File: config.mk
export PLATFORM = ihp-sg13g2
export DESIGN_NAME = wb_arbiter
export DESIGN_NICKNAME = d
export VERILOG_FILES = /design/src/rtl/wb_arbiter.sv
export SDC_FILE = /design/constraint.sdc
export NUM_CORES = 1
export LEC_CHECK = 0
export CORE_ASPECT_RATIO = 1.2
export CORE_MARGIN = 24
export CORE_UTILIZATION = 50
export DETAILED_ROUTE_END_ITERATION = 10
export DONT_BUFFER_PORTS = 1
export MAX_ROUTING_LAYER = Metal4
export PLACE_DENSITY = 0.68
export SLEW_MARGIN = 20
export SYNTH_ARGS = -nofsm -noshare
export SYNTH_HDL_FRONTEND = slang
export SYNTH_SLANG_ARGS = --single-unit
File: constraint.sdc
create_clock -name clk -period 2.6 [get_ports clk]
set_clock_uncertainty 0.05 [all_clocks]
set_input_delay 0.13 -clock clk [delete_from_list [all_inputs] [get_ports clk]]
set_output_delay 0.13 -clock clk [all_outputs]
set_load 0.03 [all_outputs]
File: src/rtl/wb_arbiter.sv
// Writeback arbiter: merges two single-cycle pipes and a FIFO-buffered
// long-latency unit onto register-file write ports 3 and 6 (registered outputs).
module wb_arbiter #(
   parameter int unsigned XLEN  = 32,
   parameter int unsigned DEPTH = 4
) (
   input  logic                       clk,
   input  logic                       reset,
   input  logic                       p0_we,
   input  logic [4:0]                 p0_rd,
   input  logic [XLEN-1:0]            p0_wd,
   input  logic                       p1_we,
   input  logic [4:0]                 p1_rd,
   input  logic [XLEN-1:0]            p1_wd,
   input  logic                       ll_valid,
   input  logic [4:0]                 ll_rd,
   input  logic [XLEN-1:0]            ll_wd,
   output logic                       ll_ready,
   output logic                       we3,
   output logic [4:0]                 a3,
   output logic [XLEN-1:0]            wd3,
   output logic                       we6,
   output logic [4:0]                 a6,
   output logic [XLEN-1:0]            wd6,
   output logic [$clog2(DEPTH):0]     ll_count,
   output logic                       ll_drop
);

   localparam int unsigned PW = $clog2(DEPTH);
   localparam int unsigned CW = PW + 1;

   logic [4:0]      mem_rd [DEPTH];
   logic [XLEN-1:0] mem_wd [DEPTH];
   logic [PW-1:0]   wr_ptr, rd_ptr;
   logic [CW-1:0]   count;

   logic            v0, v1, head_v, stale, push, pop;
   logic [4:0]      head_rd;
   logic [XLEN-1:0] head_wd;
   logic            g3_v, g6_v;
   logic [4:0]      g3_a, g6_a;
   logic [XLEN-1:0] g3_d, g6_d;

   assign ll_ready = !reset && (count != CW'(DEPTH));
   assign ll_count = count;
   assign head_v   = (count != '0);
   assign head_rd  = mem_rd[rd_ptr];
   assign head_wd  = mem_wd[rd_ptr];

   always_comb begin
      v0    = p0_we && (p0_rd != '0);
      v1    = p1_we && (p1_rd != '0);
      // rd==0 results are accepted to keep the handshake flowing but never stored
      push  = ll_valid && ll_ready && (ll_rd != '0);
      stale = head_v && ((v0 && head_rd == p0_rd) || (v1 && head_rd == p1_rd));
      pop   = head_v && (stale || !(v0 && v1));
      g3_v  = 1'b0;
      g3_a  = '0;
      g3_d  = '0;
      g6_v  = 1'b0;
      g6_a  = '0;
      g6_d  = '0;
      if (v0) begin
         g3_v = 1'b1;
         g3_a = p0_rd;
         g3_d = p0_wd;
      end else if (v1) begin
         g3_v = 1'b1;
         g3_a = p1_rd;
         g3_d = p1_wd;
      end else if (head_v && !stale) begin
         g3_v = 1'b1;
         g3_a = head_rd;
         g3_d = head_wd;
      end
      if (v0 && v1) begin
         g6_v = 1'b1;
         g6_a = p1_rd;
         g6_d = p1_wd;
      end else if ((v0 ^ v1) && head_v && !stale) begin
         g6_v = 1'b1;
         g6_a = head_rd;
         g6_d = head_wd;
      end
   end

   always_ff @(posedge clk) begin
      if (push) begin
         mem_rd[wr_ptr] <= ll_rd;
         mem_wd[wr_ptr] <= ll_wd;
      end
   end

   always_ff @(posedge clk or posedge reset) begin
      if (reset) begin
         wr_ptr  <= '0;
         rd_ptr  <= '0;
         count   <= '0;
         we3     <= 1'b0;
         a3      <= '0;
         wd3     <= '0;
         we6     <= 1'b0;
         a6      <= '0;
         wd6     <= '0;
         ll_drop <= 1'b0;
      end else begin
         if (push) wr_ptr <= wr_ptr + 1'b1;
         if (pop)  rd_ptr <= rd_ptr + 1'b1;
         count   <= count + CW'(push) - CW'(pop);
         ll_drop <= stale;
         we3     <= g3_v;
         we6     <= g6_v;
         if (g3_v) begin
            a3  <= g3_a;
            wd3 <= g3_d;
         end
         if (g6_v) begin
            a6  <= g6_a;
            wd6 <= g6_d;
         end
      end
   end

endmodule

# After elaboration in Yosys (flattened, before gate mapping)
# Memory sizes are Yosys's and may differ from the RTL's.
# Cells that the tools add are included.
[op_classes]
n_addsub = 4
n_eq_ne = 3
n_mux = 17
n_bitwise = 1
reduce_logical = 22
[ops]
columns = ["operator", "count"]
rows = [
  ["2-to-1 mux 32 bit", 5],
  ["2-to-1 mux 5 bit", 5],
  ["nonzero test 5 bit", 3],
  ["logical AND 1 bit", 13],
  ["== test 5 bit", 2],
  ["2-to-1 mux 1 bit", 7],
  ["adder 2 x 1 -> 2 bit (second input constant)", 2],
  ["adder 3 x 1 -> 3 bit", 1],
  ["zero test 1 bit", 3],
  ["inequality test 3 bit (second input constant)", 1],
  ["nonzero test 3 bit", 1],
  ["subtractor 3 x 1 -> 3 bit", 1],
  ["logical OR 1 bit", 2],
  ["bitwise XOR 1 bit", 1],
]
[word_totals]
reg_bits = 84
mem_bits_rw = 148
out_inout_bits = 81
mem_count = 2
[mem_list]
columns = ["memory", "depth", "width", "rd", "rd_ports_with_merged_regs", "wr", "line", "rtl"]
rows = [
  ["mem_wd", 4, 32, 1, 0, 1, "33", "logic [XLEN-1:0] mem_wd [DEPTH];"],
  ["mem_rd", 4, 5, 1, 0, 1, "32", "logic [4:0] mem_rd [DEPTH];"],
]

# Logic depth before layout (Yosys ltp)
# Gate-level depths: netlist of the first run.
[logic_depth]
ltp_word = 10
ltp_mapped = 11

# Worst setup path before layout of the first run
# No wires, ideal clock.
[synth_path]
path_kind = "register -> register"
start = "reg count[0] (netlist: ll_count[0])"
end = "mem mem_rd[0][0]"
setup_time_ps = 118
arrival_time_ps = 1622
t_required_ps = 2432
slack_ps = 810
path_stages_with_launch = 10
period_less_slack_ps = 1790
cell_sequence = "dfrbpq_1 > buf_1 > nor2_1 > a21oi_1 > and3_1 > buf_2 > nand3b_1 > buf_2 > buf_1 > mux2_1"
[synth_between]
elab_chain_len = 6
[synth_rtl]
columns = ["item", "line", "rtl"]
rows = [
  ["start: declaration", "35", "logic [CW-1:0] count;"],
  ["start signal: assignment", "109", "count <= count + CW'(push) - CW'(pop);"],
  ["inequality test 3 bit", "44", "assign ll_ready = !reset && (count != CW'(DEPTH));"],
  ["logical AND 1 bit", "44", ""],
  ["net ll_ready", "18", "output logic ll_ready,"],
  ["logical AND 1 bit (2 in a row)", "54", "push = ll_valid && ll_ready && (ll_rd != '0);"],
  ["2-to-1 mux 1 bit", "88", "if (push) begin"],
  ["2-to-1 mux 1 bit (not written as such)", "89", "mem_rd[wr_ptr] <= ll_rd;"],
  ["end: declaration", "32", ""],
]
# The timed path passes the listed nets, and every way through them passes these cells.

# Worst setup path after layout of the first run
[layout_path]
start = "reg rd_ptr[0]"
end = "reg wd3[31]"
[layout_between]
elab_chain_len = 10
word_cells_on_any_way = 16
classes_between = "eq/ne: 2; mux: 6; reduce/logical: 6; memory: 2"
[layout_rtl]
columns = ["item", "line", "rtl"]
rows = [
  ["start: declaration", "34", "logic [PW-1:0] wr_ptr, rd_ptr;"],
  ["start signal: assignment", "108", "if (pop) rd_ptr <= rd_ptr + 1'b1;"],
  ["memory read (4 x 5 bit)", "--", ""],
  ["== test 5 bit", "55", "stale = head_v && ((v0 && head_rd == p0_rd) || (v1 && head_rd == p1_rd));"],
  ["logical AND 1 bit", "55", ""],
  ["logical OR 1 bit", "55", ""],
  ["logical AND 1 bit", "55", ""],
  ["zero test 1 bit", "71", "end else if (head_v && !stale) begin"],
  ["logical AND 1 bit", "71", ""],
  ["2-to-1 mux 32 bit or 2-to-1 mux 1 bit (tied branches)", "71", ""],
  ["2-to-1 mux 32 bit or 2-to-1 mux 1 bit (tied branches)", "67", "end else if (v1) begin"],
  ["2-to-1 mux 32 bit or 2-to-1 mux 1 bit (tied branches)", "63", "if (v0) begin"],
  ["end signal: assignment", "115", "wd3 <= g3_d;"],
  ["end: declaration", "21", "output logic [XLEN-1:0] wd3,"],
]
# Several ways; a longest one is shown, not always the timed one.
# A chain may end at the register's enable or synchronous reset.

==> run summary, run 1 <==
After synthesis, the largest family of logic cells by area is multiplexers. Synthesis produced a netlist whose cell count is 982. VDD sags by at most 9.930 mV.

The chip width was 234.9 um; the number of vias after detailed routing was 8527. The count of endpoints failing setup in the final report is 0, and the mean area per synthesized cell is 21.34 um^2. Global routing consumed, on the Metal3 layer, 15.37% of the routing resources. The xor/xnor cell area share of the yosys netlist came out at 1.039%.

The endpoint required time on the critical path was 2.71 ns. Across the run, the number of max-cap violations was 0. Detailed placement finished with a half-perimeter wire length of 35740 um. The mapped netlist covers 20960 um^2.

The run gives 0.02057% as the Metal4 usage. The violation count after the first detailed-routing iteration came out at 488. Setup total negative slack on the finished layout was measured at 0 ns. The number of fillers in the final layout was 1917.

The die covers 63960 um^2. The timing-limited maximum frequency is 416.8 MHz, and the number of buffers inserted to repair setup after CTS is 0. Of the total synthesized cell area, the portion taken by AND, OR, NAND and NOR gates is 15.18%. The first global-routing pass estimated 69530 um of wire.

In this run the remaining antenna-violating nets after routing total 0. Power density over the cells: 560.8 nW/um^2. The signal on the critical path passes through buf_1 -> buf_2 -> buf_1 -> mux4_1 -> nand3_1 -> a21oi_1 -> dlygate4sd3_1. The antenna diode count came out at 0.

In the global route stage, Metal2 resource usage came out at 23.66%. In the finished design, the share of the clock period the worst path needs comes to 92.27%. After detailed routing, the number of remaining DRC violations is 0. The tools report the post-route cell area as 25740 um^2.

The floorplan has 58 rows. The worst slew slack as a fraction of its limit is 75.43%, and the number of buffers created by CTS is 38. The register cell area after layout is 11370 um^2. After synthesis, the share of cell area in mux cells is 19.88%. The cell family with the largest share of critical-path delay was buffers and inverters. In this run the cell area measured after placement is 22170 um^2. Measured along the y axis, the die boundary spans 272.3 um.

Summing the areas of all compound-gate instances in the mapped netlist gives 5.453% of the synthesized area. Via count of the first global-routing pass: 9003. For this design, the slowest cell found on the critical path is sg13g2_dlygate4sd3_1. The type of element capturing the critical path is a flop. The post-synthesis cell type count came out at 30. In the layout the commonest cells are 232 x sg13g2_dfrbpq_1, 152 x sg13g2_mux2_1, 148 x sg13g2_tiehi, 116 x sg13g2_dlygate4sd3_1, 114 x sg13g2_buf_1. The run gives 0 as the hold violation total from the final report. The relative area change from synthesis to final layout came out at 22.80%.

On the worst path, the slowest cell contributes a delay of 0.40 ns. For the number of nets at the end of the flow, the log shows 1442. The first detailed-routing pass ran for 4 iterations. Together, buffers and inverters on the worst path number 4. Setup repair after global routing left no endpoint under its margin. The logs give 13.22% for the overall routing resource usage and 232 for the clock net sink count. The initial antenna violation count was 0.

Minimum setup slack in the final design: 0.2009 ns. TritonCTS built the clock tree. The congestion estimate from routability-driven global placement came to 0.7043. For this configuration, the core starts out at a cell density of 51.20%. The arrival time of the worst setup path came out at 2.51 ns.

Slew at the pin closest to its max-slew limit: 0.6160 ns. Leakage component of the power: 1151 nW. The share of post-route cells with drive strength above 1 is 6.029%, and the overall power is 14.43 mW. The sum of overflow across all layers after global routing was 0; the number of buffers added on ports was 0.

In the final layout, the multi-input gates occupy 8716 um^2. Tap insertion was completed with 0 tapcells. The root buffer cell chosen for the clock tree is sg13g2_buf_8. The setup slack at placement came out at 0.3566 ns. Leading cell type in the layout, fill and taps excluded: sg13g2_dfrbpq_1.

Entering global routing, the biggest net connects 9 pins. The count of pins on the block boundary was 197. The later-pin clock latency in the skew report was 0.29 ns; the final critical-path required period was 2.399 ns.

Along the worst path, the maximum fanout reaches 8. Critical path launch point type: a flop. The class of the most critical hold timing path was in -> async. The max-fanout violation count was 0; the depth of the CTS H-tree was 3.

After detailed routing, the average wire length per cell comes to 35.03 um. The number of max-slew violations in the final report is 0. The routed design has 46480 um of wire. After detailed routing, the number of vias per cell comes to 6.426.

The layer flagged by global routing as most heavily used is Metal2. Summing the sequential cell areas from Yosys gives 54.22% of the chip area. The run finished with clean final reports. Most used cell along the critical path: sg13g2_buf_1. The count of warnings emitted by yosys is 1, and the number of flip-flops and latches in the synthesized netlist is 232. The placeable core region is 40940 um^2.

The setup path with the least slack is of type reg -> reg. The clock-pin transition on the worst setup and hold timing paths was 0.03 ns. The maximum clock insertion buffer count was 3.
==> worst paths after layout <==
| check | start | to | slack [ns] | depth (start not counted) |
|---|---|---|---|---|
| max | rd_ptr[0]$_DFFE_PP0P_ | wd3[31]$_DFFE_PP0P_ | 0.20 | 7 |
| min | reset | ll_count[1]$_DFF_PP0_ | 0.04 | 1 |
| max reg2reg | rd_ptr[0]$_DFFE_PP0P_ | wd3[31]$_DFFE_PP0P_ | 0.20 | 7 |
| min reg2reg | mem_wd[0][24]$_DFFE_PP_ | mem_wd[0][24]$_DFFE_PP_ | 0.26 | 1 |
| max in group asynchronous | reset | wd3[8]$_DFFE_PP0P_ | 1.68 | 4 |
| min in group clk | p0_wd[20] | wd3[20]$_DFFE_PP0P_ | 0.08 | 3 |
==> final cells by class <==
class / count / area share, %
Clock buffer: 41 / 6.464
Timing Repair Buffer: 244 / 11.15
Tie cell: 148 / 4.173
Multi-Input combinational cell: 653 / 33.86
Sequential cell: 232 / 44.16
Inverter: 9 / 0.1903
==> cells in the mapped netlist (all sizes together) <==
| cell type | number | area [um^2] |
|---|---|---|
| a221oi | 11 | 159.7 |
| o21ai | 33 | 299.4 |
| or2 | 1 | 9.072 |
| mux2 | 152 | 2758 |
| nor2 | 89 | 645.9 |
| nand2b | 33 | 299.4 |
| dfrbpq | 232 | 11370 |
| xnor2 | 3 | 43.55 |
| buf | 87 | 827.4 |
| and2 | 40 | 362.9 |
| nand3b | 6 | 76.20 |
| nand2 | 5 | 36.29 |
| a21oi | 70 | 635.0 |
| mux4 | 37 | 1410 |
| nand3 | 35 | 317.5 |
| inv | 9 | 48.99 |
| and3 | 1 | 12.70 |
| nor2b | 1 | 9.072 |
| nor3 | 79 | 738.5 |
| a22oi | 1 | 10.85 |
| tiehi | 1 | 7.258 |
| a21o | 3 | 38.10 |
| nor4 | 40 | 664.1 |
| xor2 | 12 | 174.2 |
| nand4 | 1 | 10.89 |
==> layer usage <==
layer | part of all wire, % | wire, um | up-vias
Metal5 | 0 | 0 | -
Metal4 | 2.7 | 1274 | 0
Metal3 | 46 | 21300 | 188
Metal2 | 51 | 23910 | 4029
Metal1 | - | - | 4310
==> state kept, by name (all words and copies together) (netlist names), 2 cells and up <==
signal    count
rd_ptr        2
wd3          32
mem_rd       20
a3            5
wd6          32
ll_count      3
wr_ptr        2
a6            5
mem_wd      128
==> worst register-to-register path: stages (launching register included) <==
cell and delay [ns]:
sg13g2_dfrbpq_1 0.34, sg13g2_buf_1 0.35, sg13g2_buf_2 0.30, sg13g2_buf_1 0.36, sg13g2_mux4_1 0.34, sg13g2_nand3_1 0.07
sg13g2_a21oi_1 0.06, sg13g2_dlygate4sd3_1 0.40
==> per-stage QoR <==
step                      std cells  utilization [%]  hold WS, ns
after CTS                      1327            62.86      0.01151
after global placement         1170            54.17       0.2050
after global routing           1327            62.88      0.01938
after floorplan                1129                -       0.1976
final                          1327            62.88      0.04154
after detailed placement       1170            54.17       0.2067
==> cells by family after synthesis <==
family | Yosys count
other | 1
xor gates and xnor gates | 15
and+or+nand+nor | 331
buffers and inverters | 96
muxes | 189
AOI/OAI and AO/OA | 118
DFF | 232
==> power breakdown <==
part / total, mW / switching (mW) / internal [mW]
registers: 8.04 / 1.10 / 6.94
clock network: 3.08 / 1.04 / 2.04
logic: 3.31 / 1.41 / 1.91
total: 14.4 / 3.55 / 10.9
==> what timing repair did <==
item / in CTS / in global routing
endpoints found under the setup margin: 0 / 3
resized for setup: 0 / 2
hold endpoints to repair: 222 / 0
hold buffers: 116 / 0
Note: power is estimated with default switching activity, not from simulation.
==> inputs of run 2 (changes only) <==
PLACE_DENSITY = 0.79   (was 0.68)
==> run summary, run 2 (synthesized netlist as in run 1, its figures left out) <==
The critical path is of the reg -> reg type. The run gives 0 ns (unchanged) as the summed negative setup slack over all endpoints. The run gives 0 (unchanged) as the max-fanout violation count. The total placed instance area is 22150 um^2 (-0.11%), and the first-pass iteration count of the detailed router is 5 (+1). The number of nets at the end of the flow is 1437 (-0.35%), and the starting utilization of the core area is 51.20% (unchanged). For the peak supply drop, the log shows 7.390 mV (-26%). The logs give 14.44 mW (about the same) for the overall power and 0 (unchanged) for the count of endpoints failing setup in the final report.

The run gives 62.81% (about the same) as the final core utilization. In this run the critical register-to-register path is launched from rd_ptr[0]$_DFFE_PP0P_. The later-pin clock latency in the skew report is 0.29 ns (about the same).

The global placement routability congestion is 0.7094 (+0.72%). The tools report the start point of the worst min-delay path as p0_wd[18]. The run gives 0 (unchanged) as the sum of overflow across all layers after global routing. The cell family with the largest share of critical-path delay was buffers and inverters.

The worst register-to-register path ends at wd3[10]$_DFFE_PP0P_. Highest-delay cell along the critical path: sg13g2_dlygate4sd3_1. The number of vias after detailed routing came out at 8835 (+3.6%). The timing-limited maximum frequency was 412.1 MHz (-1.1%); the number of buffers added on ports was 0 (unchanged). For the hold violation total from the final report, the log shows 0 (unchanged).

The instance count on the critical path is 8 (+1), and the final clock period utilization by the worst path is 93.33% (+1.1 points). The violation count after the first detailed-routing iteration was 551 (+13%); the share of post-route cells with drive strength above 1 was 6.505% (+0.48 points). Class of the most critical hold timing path: in -> reg. Setup repair after global routing left no endpoint under its margin. For the initial antenna violation count, the log shows 0 (unchanged). The final critical-path required period was 2.426 ns (+0.02740 ns).

The largest registers in the layout are mem_wd: 128 flops, wd3: 32 flops, wd6: 32 flops. The chip width works out to 234.9 um (unchanged). The multi-input gate area in the final layout was 8716 um^2 (unchanged). The net switching power is 3.544 mW (about the same).

The final routed DRC violation total is 0 (unchanged). The number of rows created at floorplan is 58 (unchanged), and the endpoint required time on the critical path is 2.72 ns (about the same). Type of element capturing the critical path: a flop.

The tools report the pin count of the biggest net entering global routing as 9 (unchanged). End point of the worst hold path: wd3[18]$_DFFE_PP0P_. The wire length of the first global-routing pass was 72850 um (+4.8%); the wire length on Metal2 was 24980 um (+4.5%). Antenna diode count: 0 (unchanged).

The net switching share of the total power was 24.54% (-0.030 points); the wire length on Metal4 was 2453 um (+93%). The depth of the CTS H-tree was 3 (unchanged); the overall routed net length was 48910 um (+5.2%). The tools report the count of pins on the block boundary as 197 (unchanged).

The worst hold path was traced through 3 stages. The average detailed-routed wire length per instance is 37.00 um (+5.6%). mem_wd holds more flip-flops than any other register. The signal on the critical path passes through mux4_1 -> xor2_1 -> nor4_2 -> a21oi_2 -> buf_1 -> nand3_1 -> a21oi_1 -> dlygate4sd3_1.

For the register cell area after layout, the log shows 11370 um^2 (unchanged). For the number of max-slew violations in the final report, the log shows 0 (unchanged). The post-route cell area is 25710 um^2 (about the same).

The logic depth of the worst register-to-register path is 8 (+1), and the number of fillers in the final layout is 1854 (-3.3%). For the internal power consumption, the log shows 10.90 mW (about the same). TritonCTS built the clock tree. The total half-perimeter wirelength after legalization and detailed placement came out at 36190 um (+1.2%). The slew at the pin closest to its max-slew limit came out at 0.5628 ns (-0.05316 ns). The relative area change from synthesis to final layout is 22.68% (about the same). The fraction of power consumed by combinational cells is 22.5% (-0.5 points), and the highest net fanout along the worst path is 8 (unchanged).

The buffer type at the clock tree root is sg13g2_buf_8. The overall routing resource usage was 13.86% (+0.64 points). Leaving out fill and tap cells, the most frequent cell in the layout is sg13g2_dfrbpq_1.

The buffer and inverter count on the worst path was 2 (-2); the power density over the cells was 561.6 nW/um^2 (+0.15%). The tools report the via count of the first global-routing pass as 9218 (+2.4%). STA classifies the critical path startpoint as a flop. The worst-case hold slack was 0.02211 ns (-0.01943 ns). The logs give 0 (unchanged) for the number of nets with antenna violations after routing and 2.55 ns (+0.04 ns) for the arrival time of the worst setup path. The number of buffers created by CTS was 38 (unchanged); the die height was 272.3 um (unchanged). The area of the die is 63960 um^2 (unchanged), and the Metal3 wire length is 21480 um (+0.85%). The logs give 3 (unchanged) for the maximum clock insertion buffer count and 0.17 ns (-0.03 ns) for the reg-to-reg setup timing slack. The flow ran to the end, and the final reports show no timing, DRC or antenna violations. The clock-pin transition on the worst setup and hold timing paths is 0.03 ns (about the same), and the placeable core region is 40940 um^2 (unchanged). The number of flip-flops under the largest register name was 128 (unchanged); the tap cell count was 0 (unchanged). For the clock net sink count, the log shows 232 (unchanged). The via-per-instance ratio works out to 6.683 (+4.0%). The tools report the leakage component of the power as 1168 nW (+1.4%).

The tools report the register share of total power as 56.0% (+0.3 points). The logs give 77.55% (+2.1 points) for the worst slew slack as a fraction of its limit and 21.5% (about the same) for the power share of the clock group. In the layout the commonest cells are 232 x sg13g2_dfrbpq_1, 152 x sg13g2_mux2_1, 148 x sg13g2_tiehi, 116 x sg13g2_dlygate4sd3_1, 103 x sg13g2_buf_1. The logs give 0 (unchanged) for the count of max-cap constraint violations and 0 (unchanged) for the number of buffers inserted to repair setup after CTS.

The highest cell delay on the worst timing path works out to 0.40 ns (about the same).
[run 2: changes by cell type in the layout (fill, tap and decap cells not counted)]
cell,change
sg13g2_buf_1,-11
sg13g2_buf_2,+6
[run 2: per-layer routing]
metal / track usage, % / share of wire [%]
Metal4: 0.5074 / 5.0
Metal3: 15.60 / 44
Metal2: 24.99 / 51
Metal5: - / 0
[run 2: final cells by class]
| class | count | area share (%) |
|---|---|---|
| clock buffers | 41 | 6.470 |
| inverters | 9 | 0.1905 |
| multi-input cells | 653 | 33.90 |
| flip-flops and latches | 232 | 44.20 |
| tie cells | 148 | 4.177 |
| repair buffers | 239 | 11.06 |
[run 2: worst max path at each step]
stage	from	to	slack, ns
after floorplan	reset	a3[0]$_DFFE_PP0P_	0.76
after global placement	rd_ptr[0]$_DFFE_PP0P_	wd6[12]$_DFFE_PP0P_	0.48
after detailed placement	rd_ptr[0]$_DFFE_PP0P_	wd6[10]$_DFFE_PP0P_	0.42
after CTS	rd_ptr[0]$_DFFE_PP0P_	wd3[10]$_DFFE_PP0P_	0.12
after global routing	ll_count[2]$_DFF_PP0_	wd3[10]$_DFFE_PP0P_	0.06
final	rd_ptr[0]$_DFFE_PP0P_	wd3[10]$_DFFE_PP0P_	0.17
[run 2: tightest hold or removal path, delay by kind of cell]
family,cells,cell delay [ns]
simple gates,1,0.07
compound gates,2,0.12
[run 2: power by group through the flow]
stage          clock, mW  combinational [mW]  sequential, mW
2_1_floorplan          0                2.64            7.72
3_3_place_gp           0                2.95            8.08
3_5_place_dp           0                3.03            8.13
4_1_cts             3.11                3.21            8.10
5_1_grt             3.25                3.50            8.21
6_report            3.10                3.25            8.09
[run 2: through the flow]
stage	std cells	setup WS, ns
final	1322	0.1735
after global routing	1322	0.06296
after CTS	1322	0.1244
after detailed placement	1165	0.4150
after global placement	1165	0.4765
after floorplan	1129	0.7575
[run 2: repair_timing]
| item | in CTS | in global routing |
|---|---|---|
| endpoints found under the setup margin | 0 | 2 |
| hold buffers | 116 | 0 |
| gates resized for setup | 0 | 2 |
| endpoints found under the hold margin | 222 | 0 |
==> inputs of run 3 (changes only) <==
CORE_ASPECT_RATIO = unset   (was 1.2)
REMOVE_ABC_BUFFERS = 1   (was unset)
==> run summary, run 3 (synthesized netlist as in run 1, its figures left out) <==
The flow ran to the end, and the final reports show no timing, DRC or antenna violations. For the number of max-slew violations in the final report, the log shows 0 (unchanged). The Metal3 wire length is 21950 um (+2.2%). STA classifies the critical path startpoint as a flop. Compared with the post-synthesis result, the final layout area differs by 23.27%. The number of flip-flops under the largest register name is 128 (unchanged). Leakage component of the power: 1157 nW (-0.88%). Overall routed net length: 48810 um (-0.20%). The max-fanout violation count was 0 (unchanged). For the overall routing resource usage, the log shows 13.66% (-0.20 points). The highest-delay cell along the critical path was sg13g2_buf_1. The peak supply drop was 18.75 mV (+150%); the sum of overflow across all layers after global routing was 0 (unchanged). In the layout the commonest cells are 232 x sg13g2_dfrbpq_1, 152 x sg13g2_mux2_1, 148 x sg13g2_tiehi, 117 x sg13g2_dlygate4sd3_1, 117 x sg13g2_buf_1. Register with the most flip-flops: mem_wd. Number of nets with antenna violations after routing: 0 (unchanged).

The count of endpoints failing setup in the final report was 0 (unchanged). Buffer type at the clock tree root: sg13g2_buf_8. The slew at the pin closest to its max-slew limit came out at 0.5500 ns (-0.01288 ns).

The largest registers in the layout are mem_wd: 128 flops, wd3: 32 flops, wd6: 32 flops. The number of nets at the end of the flow is 1451 (+0.97%), and the global placement routability congestion is 0.7439 (+4.9%). The average detailed-routed wire length per instance is 36.54 um (-1.2%), and the number of buffers added on ports is 0 (unchanged). The setup slack at placement was 0.4713 ns (+0.05631 ns). The logs give 2.72 ns (about the same) for the endpoint required time on the critical path and 0 (unchanged) for the count of max-cap constraint violations.

The wire length of the first global-routing pass came out at 73380 um (+0.73%). The final critical-path required period is 2.390 ns (-0.03622 ns). The final routed DRC violation total was 0 (unchanged); the final clock period utilization by the worst path was 91.93% (-1.4 points). The worst hold path begins at p1_wd[22]. The die height was 252.7 um (-7.2%); the area of the die was 63880 um^2 (-0.13%). The initial antenna violation count is 0 (unchanged), and the highest cell delay on the worst timing path is 0.44 ns (+0.04 ns). The clock-pin transition on the worst setup and hold timing paths was 0.03 ns (about the same).

The buffer and inverter count on the worst path was 4 (+2); the timing-limited maximum frequency was 418.4 MHz (+1.5%). The class of the most critical hold timing path is in -> reg. Kind of critical path: reg -> reg. Among the stages of the critical path, the cell type that occurs most often is sg13g2_buf_1.

Setup repair after global routing left no endpoint under its margin. Wire length on Metal4: 1504 um (-39%). The clock net sink count is 232 (unchanged).

The via count of the first global-routing pass was 9338 (+1.3%). The highest net fanout along the worst path is 8 (unchanged). Later-pin clock latency in the skew report: 0.29 ns (about the same).

On the critical path the largest part of the delay comes from buffers and inverters. The maximum clock insertion buffer count was 3 (unchanged). Tracing the worst setup path back leads to its startpoint at rd_ptr[0]$_DFFE_PP0P_. The hold violation total from the final report came out at 0 (unchanged).

The depth of the CTS H-tree is 3 (unchanged), and the wire length on Metal2 is 25350 um (+1.5%). The final core utilization is 63.07% (+0.26 points), and the antenna diode count is 0 (unchanged). The placeable core region is 40970 um^2 (about the same). The logs give 735 (+33%) for the violation count after the first detailed-routing iteration and 5 (unchanged) for the first-pass iteration count of the detailed router. The power density over the cells is 559.0 nW/um^2 (-0.47%).

The tools report the minimum setup slack in the final design as 0.2097 ns (+0.03622 ns). The chip width was 252.7 um (+7.6%); the number of rows created at floorplan was 53 (-8.6%). The starting utilization of the core area was 51.16% (about the same).

The number of vias after detailed routing is 8771 (-0.72%). The number of buffers inserted to repair setup after CTS is 0 (unchanged). TritonCTS built the clock tree.

The run gives 0 (unchanged) as the tap cell count. The via-per-instance ratio came out at 6.565 (-1.8%). The share of post-route cells with drive strength above 1 came out at 6.362% (-0.14 points). Walking the worst path, the cells encountered are buf_1 -> buf_1 -> buf_1 -> mux4_1 -> nand3_1 -> a21oi_1 -> dlygate4sd3_1. The run gives 78.07% (+0.51 points) as the worst slew slack as a fraction of its limit.

Leading cell type in the layout, fill and taps excluded: sg13g2_dfrbpq_1. The tools report the number of buffers created by CTS as 38 (unchanged). For the total half-perimeter wirelength after legalization and detailed placement, the log shows 36200 um (about the same). The pin count of the biggest net entering global routing came out at 9 (unchanged). The tools report the origin of the critical flop-to-flop path as rd_ptr[0]$_DFFE_PP0P_. The count of pins on the block boundary was 197 (unchanged). The tools report the type of element capturing the critical path as a flop. The run gives 2.51 ns (-0.04 ns) as the arrival time of the worst setup path.
==> run 3: layout make-up <==
class                      count  area, um^2
fill                        1874       15130
sequential                   232       11370
multi-input combinational    653        8716
timing repair buffer         253        2968
clock buffer                  41        1664
tie                          148        1074
inverter                       9       48.99
==> run 3: per-stage QoR <==
step	hold WS [ns]	area [um^2]	total power [mW]	TNS, ns	cells
3_3_place_gp	0.2029	22260	11.05	0	1178
5_1_grt	0.004291	25840	14.97	0	1336
4_1_cts	0.008104	25830	14.43	0	1336
6_report	0.02884	25840	14.44	0	1336
2_1_floorplan	0.1976	21200	10.42	-119.29	1042
3_5_place_dp	0.2056	22260	11.17	0	1178
==> run 3: worst register-to-register path: cells and delay by family (launching register included) <==
kind	cells	stage delay, ns
muxes	1	0.35
buffers and inverters	4	1.39
and+or+nand+nor	1	0.07
DFF	1	0.33
AOI/OAI and AO/OA	1	0.07
==> run 3: routing by layer <==
metal | part of all wire (%) | vias to the layer above | GRT usage (%)
Metal5 | 0 | - | -
Metal4 | 3.1 | 0 | 0.1142
Metal3 | 45 | 286 | 15.80
Metal2 | 52 | 4175 | 24.49
Metal1 | - | 4310 | -
==> run 3: power by group <==
group | internal (mW) | total [mW] | switching, mW
combinational | 1.93 | 3.31 | 1.38
sequential | 6.94 | 8.04 | 1.10
clock | 2.04 | 3.09 | 1.05
==> run 3: what timing repair did <==
item	in CTS	in global routing
hold endpoints to repair	222	0
setup endpoints to repair	0	6
hold buffers	117	0
gates resized for setup	0	1
==> run 3: final timing paths <==
path                                           end  slack, ns  cells after the start
min                            wd3[22]$_DFFE_PP0P_       0.03                      2
max in group asynchronous      wd6[27]$_DFFE_PP0P_       1.60                      4
max reg2reg                     wd3[3]$_DFFE_PP0P_       0.21                      7
min in group asynchronous    rd_ptr[1]$_DFFE_PP0P_       0.09                      1
max                             wd3[3]$_DFFE_PP0P_       0.21                      7
min reg2reg                mem_wd[1][17]$_DFFE_PP_       0.26                      1
